## config.mk

```make
export PLATFORM = ihp-sg13g2
export DESIGN_NAME = alu_8bit
export DESIGN_NICKNAME = d
export VERILOG_FILES = /design/src/rtl/alu_8bit.sv
export SDC_FILE = /design/constraint.sdc
export NUM_CORES = 1
export LEC_CHECK = 0
export ABC_CLOCK_PERIOD_IN_PS = 1300
export BUFFER_PORTS_ARGS = -buffer_cell sg13g2_buf_2
export CAP_MARGIN = 20
export CELL_PAD_IN_SITES_DETAIL_PLACEMENT = 1
export CELL_PAD_IN_SITES_GLOBAL_PLACEMENT = 2
export CORE_MARGIN = 18
export CORE_UTILIZATION = 33
export CTS_BUF_LIST = sg13g2_buf_4 sg13g2_buf_8
export CTS_CLUSTER_SIZE = 6
export DETAILED_ROUTE_END_ITERATION = 10
export PLACE_DENSITY = 0.81
export SYNTH_ARGS = -nofsm -noshare
export SYNTH_HDL_FRONTEND = slang
export SYNTH_SLANG_ARGS = --single-unit
```

## constraint.sdc

```tcl
create_clock -name clk -period 1.3 [get_ports clk]
set_input_delay 0.26 -clock clk [delete_from_list [all_inputs] [get_ports clk]]
set_output_delay 0.26 -clock clk [all_outputs]
set_load 0.01 [all_outputs]
```

## src/rtl/alu_8bit.sv

```systemverilog
// alu_8bit: registered 8-bit ALU (accum op data) with accumulator-zero flag.
// Ports: clk, rst_n (sync, active-low), opcode[2:0], data[7:0], accum[7:0],
//   out[7:0], zero, carry (only when ALU_CARRY_EN is defined).
module alu_8bit (
  input  logic       clk,
  input  logic       rst_n,
  input  logic [2:0] opcode,
  input  logic [7:0] data,
  input  logic [7:0] accum,
  output logic [7:0] out,
  output logic       zero
`ifdef ALU_CARRY_EN
  ,
  output logic       carry
`endif
);

  localparam logic [2:0] OP_PASS0 = 3'b000;
  localparam logic [2:0] OP_PASS1 = 3'b001;
  localparam logic [2:0] OP_ADD   = 3'b010;
  localparam logic [2:0] OP_AND   = 3'b011;
  localparam logic [2:0] OP_XOR   = 3'b100;
  localparam logic [2:0] OP_PASSD = 3'b101;
  localparam logic [2:0] OP_PASS6 = 3'b110;
  localparam logic [2:0] OP_PASS7 = 3'b111;

`ifdef ALU_CARRY_EN
  logic [8:0] sum;
  assign sum = {1'b0, accum} + {1'b0, data};
`else
  logic [7:0] sum;
  assign sum = accum + data;
`endif

  logic [7:0] res;

  // Default arm only catches X/Z opcodes; it propagates X in sim.
  always_comb begin
    res = 8'h00;
    case (opcode)
      OP_PASS0: res = accum;
      OP_PASS1: res = accum;
      OP_ADD:   res = sum[7:0];
      OP_AND:   res = accum & data;
      OP_XOR:   res = accum ^ data;
      OP_PASSD: res = data;
      OP_PASS6: res = accum;
      OP_PASS7: res = accum;
      default:  res = 8'hxx;
    endcase
  end

  always_ff @(posedge clk) begin
    if (!rst_n) begin
      out  <= 8'h00;
      zero <= 1'b0;
    end else begin
      out  <= res;
      zero <= (accum == 8'h00);
    end
  end

`ifdef ALU_CARRY_EN
  always_ff @(posedge clk) begin
    if (!rst_n)
      carry <= 1'b0;
    else
      carry <= (opcode == OP_ADD) & sum[8];
  end
`endif

endmodule

```

---- Word-level counts from Yosys, hierarchy flattened ----
Index checks and enable logic that the tools add are counted.
word-level totals
  bits in registers ....................... 9
  input port bits ......................... 21
  output and inout bits ................... 9
cells by class
  $add $sub $neg .......................... 1
  equality and inequality tests ........... 7
  multiplexer cells ....................... 1
  bitwise operators ....................... 2
  reductions and logical operators ........ 3
operators with widths
  cell                                                              number
  8-bit case mux with 5 select lines                                1
  3-bit == test (second input constant)                             4
  8-bit adder                                                       1
  8-bit AND                                                         1
  8-bit zero test                                                   1
  8-bit XOR                                                         1
  3-bit by 2-bit == test with 1-bit output (second input constant)  2
  4-bit OR reduction                                                1
  3-bit by 1-bit == test with 1-bit output (second input constant)  1
  3-bit zero test                                                   1

---- Longest topological paths before layout ----
Gate-level depths: netlist of run 1.
  depth in word-level cells ............... 3
  depth in mapped cells ................... 7
  depth with buffers taken out ............ 6

---- Least setup slack after synthesis of run 1 ----
OpenSTA, ideal clock, no wires.
  path kind ............................... input to register
  from .................................... input accum[0]
  to ...................................... register out[3]
  data arrival time ....................... 1.027 ns
  required time ........................... 1.183 ns
  path slack .............................. 0.156 ns
  stages on the path ...................... 7
  buffers on the path ..................... 1
  cell sequence ........................... buf_8 a21o_1 a221oi_1 or3_1 a22oi_1 o21ai_1 a21o_1
between the ends
  longest elaborated chain between the ends .. 2
ends and longest elaborated chain
  element                             RTL line  source
  start: declaration                  9         input logic [7:0] accum,
  8-bit adder                         32        assign sum = accum + data;
  8-bit case mux with 5 select lines  40        case (opcode)
  end signal: assignment              58        out <= res;
  end: declaration                    10        output logic [7:0] out,
Every way passes these cells.
A chain may end at the register's enable or synchronous reset.

---- Final worst setup path of run 1 ----
  from .................................... input accum[1]
  to ...................................... register out[3]
Same word-level chain as after synthesis.

==> results of run 1 <==
-- cell type report --
type	count	area, µm²	share of cell area [%]
Timing Repair Buffer	50	430	18.2
Sequential cell	9	441	18.7
Clock inverter	1	5.44	0.231
Inverter	5	29.0	1.23
Multi-Input combinational cell	136	1340	57.0
Clock buffer	3	43.5	1.85
Tie cell	9	65.3	2.77
-- cell usage after synthesis --
cell / count / area (µm²)
o21ai_1: 24 / 218
nand2_1: 17 / 123
a21oi_1: 14 / 127
nor2_1: 12 / 87.1
a22oi_1: 10 / 108
nand2b_1: 10 / 90.7
dfrbpq_1: 9 / 441
nor3_1: 7 / 63.5
xnor2_1: 6 / 87.1
a21o_1: 5 / 63.5
buf_8: 5 / 118
buf_1: 4 / 29.0
inv_1: 4 / 21.8
nand3_1: 4 / 36.3
or2_1: 4 / 36.3
and3_1: 3 / 38.1
mux2_1: 3 / 54.4
nor2b_1: 3 / 27.2
nor4_1: 3 / 32.7
or3_1: 3 / 38.1
a221oi_1: 2 / 29.0
and4_1: 2 / 29.0
buf_4: 2 / 29.0
a21oi_2: 1 / 14.5
and2_1: 1 / 9.07
inv_2: 1 / 7.26
nand3b_1: 1 / 12.7
or4_2: 1 / 16.3
tiehi: 1 / 7.26
-- kinds of logic after synthesis --
group                     count (synthesis)  synth area share (%)
and+or+nand+nor                          71                  32.1
AOI/OAI and AO/OA                        56                  28.1
buffers and inverters                    16                  10.3
DFF                                       9                  22.1
xor gates and xnor gates                  6                  4.36
muxes                                     3                  2.73
other                                     1                 0.364
-- power by group --
part | switching [W] | internal [W]
sequential | 0.00000244 | 0.000399
combinational | 0.000134 | 0.000102
clock | 0.0000569 | 0.0000867
-- per-stage QoR --
stage	cells	cell area (µm²)	total power [W]	setup slack, ns	hold WS [ns]
final	213	2360	0.000781	0.152	0.297
after global routing	213	2360	0.000824	0.0823	0.297
after CTS	213	2360	0.000783	0.169	0.292
after detailed placement	209	2310	0.000639	0.00477	0.465
after global placement	209	2310	0.000632	0.0543	0.458
after floorplan	170	2050	0.000560	0.156	0.320
-- critical path: cells and delay by family --
| family | cells | cell delay, ns |
|---|---|---|
| buf+inv | 1 | 0.09 |
| simple gates | 1 | 0.15 |
| compound gates | 5 | 0.70 |
-- worst max-delay path by stage --
stage               startpoint                end  slack (ns)  cells past startpoint
detailed placement    accum[1]  out[3]$_SDFF_PN0_       0.005                      7
CTS                   accum[1]  out[3]$_SDFF_PN0_        0.17                      7
finish                accum[1]  out[3]$_SDFF_PN0_        0.15                      7
global route          accum[1]  out[3]$_SDFF_PN0_        0.08                      7
global placement       data[0]  out[3]$_SDFF_PN0_        0.05                      7
floorplan             accum[0]  out[3]$_SDFF_PN0_        0.16                      7
-- sequential cells by signal, indices dropped and copies added, names as in the netlist --
signal / flops
out: 8
zero: 1
-- per-layer routing --
| metal | track usage [%] | up-vias |
|---|---|---|
| Metal3 | 7.48 | 19 |
| Metal5 | 0 | - |
| Metal4 | 0 | 0 |
| Metal1 | - | 676 |
| Metal2 | 14.3 | 572 |
==> summary.txt, run 1 <==
Drt
  • WL per Instance: 22.9 µm
  • Metal3 WL: 1.99 mm
  • Detailed-route DRC error count: 0
  • Iteration-0 DRC Markers: 77
  • Highest metal used: Metal4
  • Remaining antenna violation count after routing: 0
  • Drt via density: 5.95
  • Vias after detailed routing: 1,267
  • Routed WL: 4.88 mm
  • Routed length on Metal2: 2.84 mm
  • DR WL Metal4: 44 µm
  • Drt pass-1 iters: 4

Setup path
  • Crit-path max FO: 6
  • Crit-path cells: buf_2 -> a21o_1 -> a221oi_1 -> or3_1 -> a22oi_1 -> o21ai_1 -> a21o_1
  • Max incr delay on CP: 0.27 ns
  • Crit path kind: in -> reg
  • Critical path required time: 1.35 ns
  • Crit end category: flip-flop
  • Crit-path slowest cell: a221oi_1
  • CP Launch Type: input pin
  • CP arrival: 1.20 ns
  • CP dominant cell by count: a21o_1

Placed design
  • Placer Congestion: 0.483
  • IO buf count: 29
  • Post-DP HPWL: 4.01 mm

Timing
  • Pins over their fanout limit: 0
  • Setup TNS: 0 ns
  • Final setup vio count: 0
  • Fin. Hold Viols: 0
  • Max-slew headroom: 88.9%
  • Max frequency: 871 MHz
  • RSZ-0062 raised after global routing: false
  • Final period util: 88.3%
  • Final Max Tran Viols: 0
  • Slew @ Worst Pin: 0.279 ns
  • Post-route minimum period: 1.15 ns

Clock tree
  • H-tree levels: 1
  • Clk slew on worst S/H paths: 0.04 ns
  • Hold buffer count at cts: 0
  • Root Buffer: buf_4
  • CTS Buf Count: 3
  • CTS Buffer Depth: 2
  • CTS sink count: 9
  • CTS tree: done
  • Cells resized by post-CTS repair: 0
  • Setup bufs post-CTS: 0

Global route
  • Wire length of the first global-routing pass: 7.83 mm
  • Total track usage: 5.24%
  • GRT overflow: 0
  • Antenna violations before repair: 0
  • Number of global-route vias before repair: 1,320
  • Pin count of the biggest net entering global routing: 9

Layout
  • Ant diodes: 0
  • Commonest non-fill, non-tap cell in the layout: buf_2
  • P&R area growth vs syn: 18.1%
  • Most frequent cells in the layout: buf_2, o21ai_1, buf_1
  • Layout fillers: 467
  • Nets: 235
  • Post-route core utilization: 40.3%
  • Share of cells above drive strength 1: 17.4%

Floorplan
  • N_taps: 0
  • Die X: 114 µm
  • Site Rows: 20
  • Die area: 12,900 µm²
  • Core area: 5840 µm²
  • Num ports: 30
  • Initial core utilization: 34.2%
  • Die Height: 114 µm

Power and ir drop
  • Max VDD drop: 0.00162 V
  • Pleak: 203 nW
  • PD cells: 331 nW/µm²

Hold path
  • Worst hold-check path type: in -> reg
  • Hold Crit Depth: 2
  • Min-delay src: accum[6]
  • Hold endpoint: zero$_SDFF_PN0_

Status
  • Status: finished, final reports clean

Logic synthesis
  • Cell Area, Synth: 2000 µm²
  • Register area share after synthesis: 22.1%
  • FF+latch count, synth: 9
  • Synth Warn #: 1
  • Mapped Cells: 162
  • Mean Syn Cell Area: 12.3 µm²
  • Synth unique cells: 29

Run
  • Max cap viols: 0
Note: power is estimated with default switching activity, not from simulation.
==> run 2, diff against run 1 <==
--- a/config.mk
+++ b/config.mk
@@ -8,14 +8,14 @@
 export ABC_CLOCK_PERIOD_IN_PS = 1300
 export BUFFER_PORTS_ARGS = -buffer_cell sg13g2_buf_2
 export CAP_MARGIN = 20
-export CELL_PAD_IN_SITES_DETAIL_PLACEMENT = 1
-export CELL_PAD_IN_SITES_GLOBAL_PLACEMENT = 2
+export CELL_PAD_IN_SITES_DETAIL_PLACEMENT = 0
+export CELL_PAD_IN_SITES_GLOBAL_PLACEMENT = 1
 export CORE_MARGIN = 18
-export CORE_UTILIZATION = 33
+export CORE_UTILIZATION = 42
 export CTS_BUF_LIST = sg13g2_buf_4 sg13g2_buf_8
 export CTS_CLUSTER_SIZE = 6
 export DETAILED_ROUTE_END_ITERATION = 10
-export PLACE_DENSITY = 0.81
+export PLACE_DENSITY = 0.82
 export SYNTH_ARGS = -nofsm -noshare
 export SYNTH_HDL_FRONTEND = slang
 export SYNTH_SLANG_ARGS = --single-unit
==> run 2 against run 1 <==
  * Worst setup slack worse by 0.010 ns
  * First-iteration DRC count shrank 9.1%
  * Combinational power fell by 3%
  * Final area fell by 0.85%
  * Final cell count down 0.47%
  * Critical endpoint is now out[7]$_SDFF_PN0_
  * Largest cell class unchanged
==> summary.txt, run 2 (synthesis results as in run 1) <==
Clock tree
  • CTS Buffer Depth: 2 (unchanged)
  • Cells resized by post-CTS repair: 0 (unchanged)
  • Root Buffer: buf_4
  • Setup bufs post-CTS: 0 (unchanged)
  • CTS tree: done
  • Clk slew on worst S/H paths: 0.04 ns (about the same)
  • Hold buffer count at cts: 0 (unchanged)
  • CTS Buf Count: 3 (unchanged)
  • CTS sink count: 9 (unchanged)
  • H-tree levels: 1 (unchanged)

Layout
  • Largest regs: out x8, zero x1
  • Commonest non-fill, non-tap cell in the layout: buf_2
  • Register with the most flip-flops: out
  • Post-route core utilization: 53.0% (+13 points)
  • Share of cells above drive strength 1: 17.0% (-0.39 points)
  • Layout fillers: 283 (-39%)
  • P&R area growth vs syn: 17.1%
  • Number of flip-flops in the largest register: 8 (unchanged)
  • Most frequent cells in the layout: buf_2, o21ai_1, buf_1
  • Ant diodes: 0 (unchanged)
  • Nets: 234 (-0.43%)

Timing
  • Setup WS post-layout: 0.142 ns (-0.0105 ns)
  • Post-route minimum period: 1.16 ns (+0.0105 ns)
  • Final setup vio count: 0 (unchanged)
  • Pins over their fanout limit: 0 (unchanged)
  • Slew @ Worst Pin: 0.242 ns (-0.0363 ns)
  • Max-slew headroom: 90.3% (+1.4 points)
  • Hold slack final: 0.276 ns (-0.0207 ns)
  • Max frequency: 863 MHz (-0.90%)
  • RSZ-0062 raised after global routing: false
  • Fin. Hold Viols: 0 (unchanged)
  • Final Max Tran Viols: 0 (unchanged)
  • Final period util: 89.1% (+0.80 points)

Power and ir drop
  • Pleak: 137 nW (-33%)
  • Max VDD drop: 0.00149 V (-8.4%)
  • PD cells: 330 nW/µm² (-0.23%)

Hold path
  • Worst hold-check path type: in -> reg

Setup path
  • CP arrival: 1.19 ns (about the same)
  • Max incr delay on CP: 0.26 ns (about the same)
  • Critical path required time: 1.34 ns (about the same)
  • CP Launch Type: input pin
  • Crit path kind: in -> reg
  • Crit end category: flip-flop
  • Crit-path slowest cell: or4_2
  • Crit-path cells: buf_2 -> buf_2 -> a22oi_1 -> or4_2 -> a21oi_2 -> o21ai_1 -> xnor2_1 -> o21ai_1
  • Crit-path max FO: 7 (+1)

Floorplan
  • Die Height: 105 µm (-7.8%)
  • Die X: 105 µm (-7.8%)
  • Num ports: 30 (unchanged)
  • N_taps: 0 (unchanged)
  • Die area: 11,000 µm² (-15%)
  • Initial core utilization: 45.2% (+11 points)
  • Site Rows: 17 (-15%)
  • Core area: 4410 µm² (-25%)

Global route
  • GRT overflow: 0 (unchanged)
  • Pin count of the biggest net entering global routing: 9 (unchanged)
  • Total track usage: 5.32% (+0.076 points)
  • Number of global-route vias before repair: 1,258 (-4.7%)
  • Wire length of the first global-routing pass: 6.95 mm (-11%)
  • Antenna violations before repair: 0 (unchanged)

Drt
  • Highest metal used: Metal4
  • Iteration-0 DRC Markers: 70 (-9.1%)
  • WL per Instance: 19.7 µm (-14%)
  • Remaining antenna violation count after routing: 0 (unchanged)
  • Detailed-route DRC error count: 0 (unchanged)
  • Vias after detailed routing: 1,255 (-0.95%)
  • DR WL Metal4: 105 µm (+140%)
  • Drt via density: 5.92 (-0.48%)
  • Drt pass-1 iters: 4 (unchanged)
  • Routed length on Metal2: 2.20 mm (-23%)
  • Metal3 WL: 1.87 mm (-6.0%)
  • Routed WL: 4.17 mm (-14%)

Status
  • Status: finished, final reports clean

Placed design
  • Placer Congestion: 0.474 (-1.9%)
  • Post-place setup slack: -0.0284 ns (-0.0332 ns)
  • Post-DP HPWL: 3.41 mm (-15%)
  • IO buf count: 29 (unchanged)

Run
  • Max cap viols: 0 (unchanged)
==> run 2: path summary, 6_finish.rpt <==
| kind | startpoint | endpoint | slack, ns | cells after the start |
|---|---|---|---|---|
| min | accum[4] | zero$_SDFF_PN0_ | 0.28 | 2 |
| max | accum[1] | out[7]$_SDFF_PN0_ | 0.14 | 8 |
==> run 2: critical path, delay by kind of cell <==
family / cells / cell delay, ns
AO/OA/AOI/OAI: 4 / 0.39
XOR/XNOR: 1 / 0.10
AND/OR/NAND/NOR: 1 / 0.26
buffers and inverters: 2 / 0.18
==> run 2: stage by stage <==
step	TNS, ns	std cells	cell area (µm²)	power, W
global placement	-0.0180	208	2290	0.000628
global route	0	212	2340	0.000819
floorplan	0	170	2050	0.000560
detailed placement	-0.0401	208	2290	0.000631
CTS	0	212	2340	0.000776
finish	0	212	2340	0.000772
==> run 2: routing by layer <==
metal	vias up	track usage, %
Metal3	26	8.68
Metal4	0	0
Metal2	554	13.1
Metal5	-	0
Metal1	675	-
==> run 2: area by class of cell <==
type	instances	area [µm²]	area share, %
clock inverter	1	5.44	0.233
timing repair buffer	49	410	17.5
tie	9	65.3	2.80
multi-input combinational	136	1340	57.5
sequential	9	441	18.9
clock buffer	3	43.5	1.86
inverter	5	29.0	1.24
==> run 2: where the power goes <==
part	total, W	switching (W)	internal [W]
Combinational	0.000228	0.000128	0.0000999
Clock	0.000143	0.0000561	0.0000866
Sequential	0.000401	0.00000237	0.000399
Total	0.000772	0.000187	0.000585
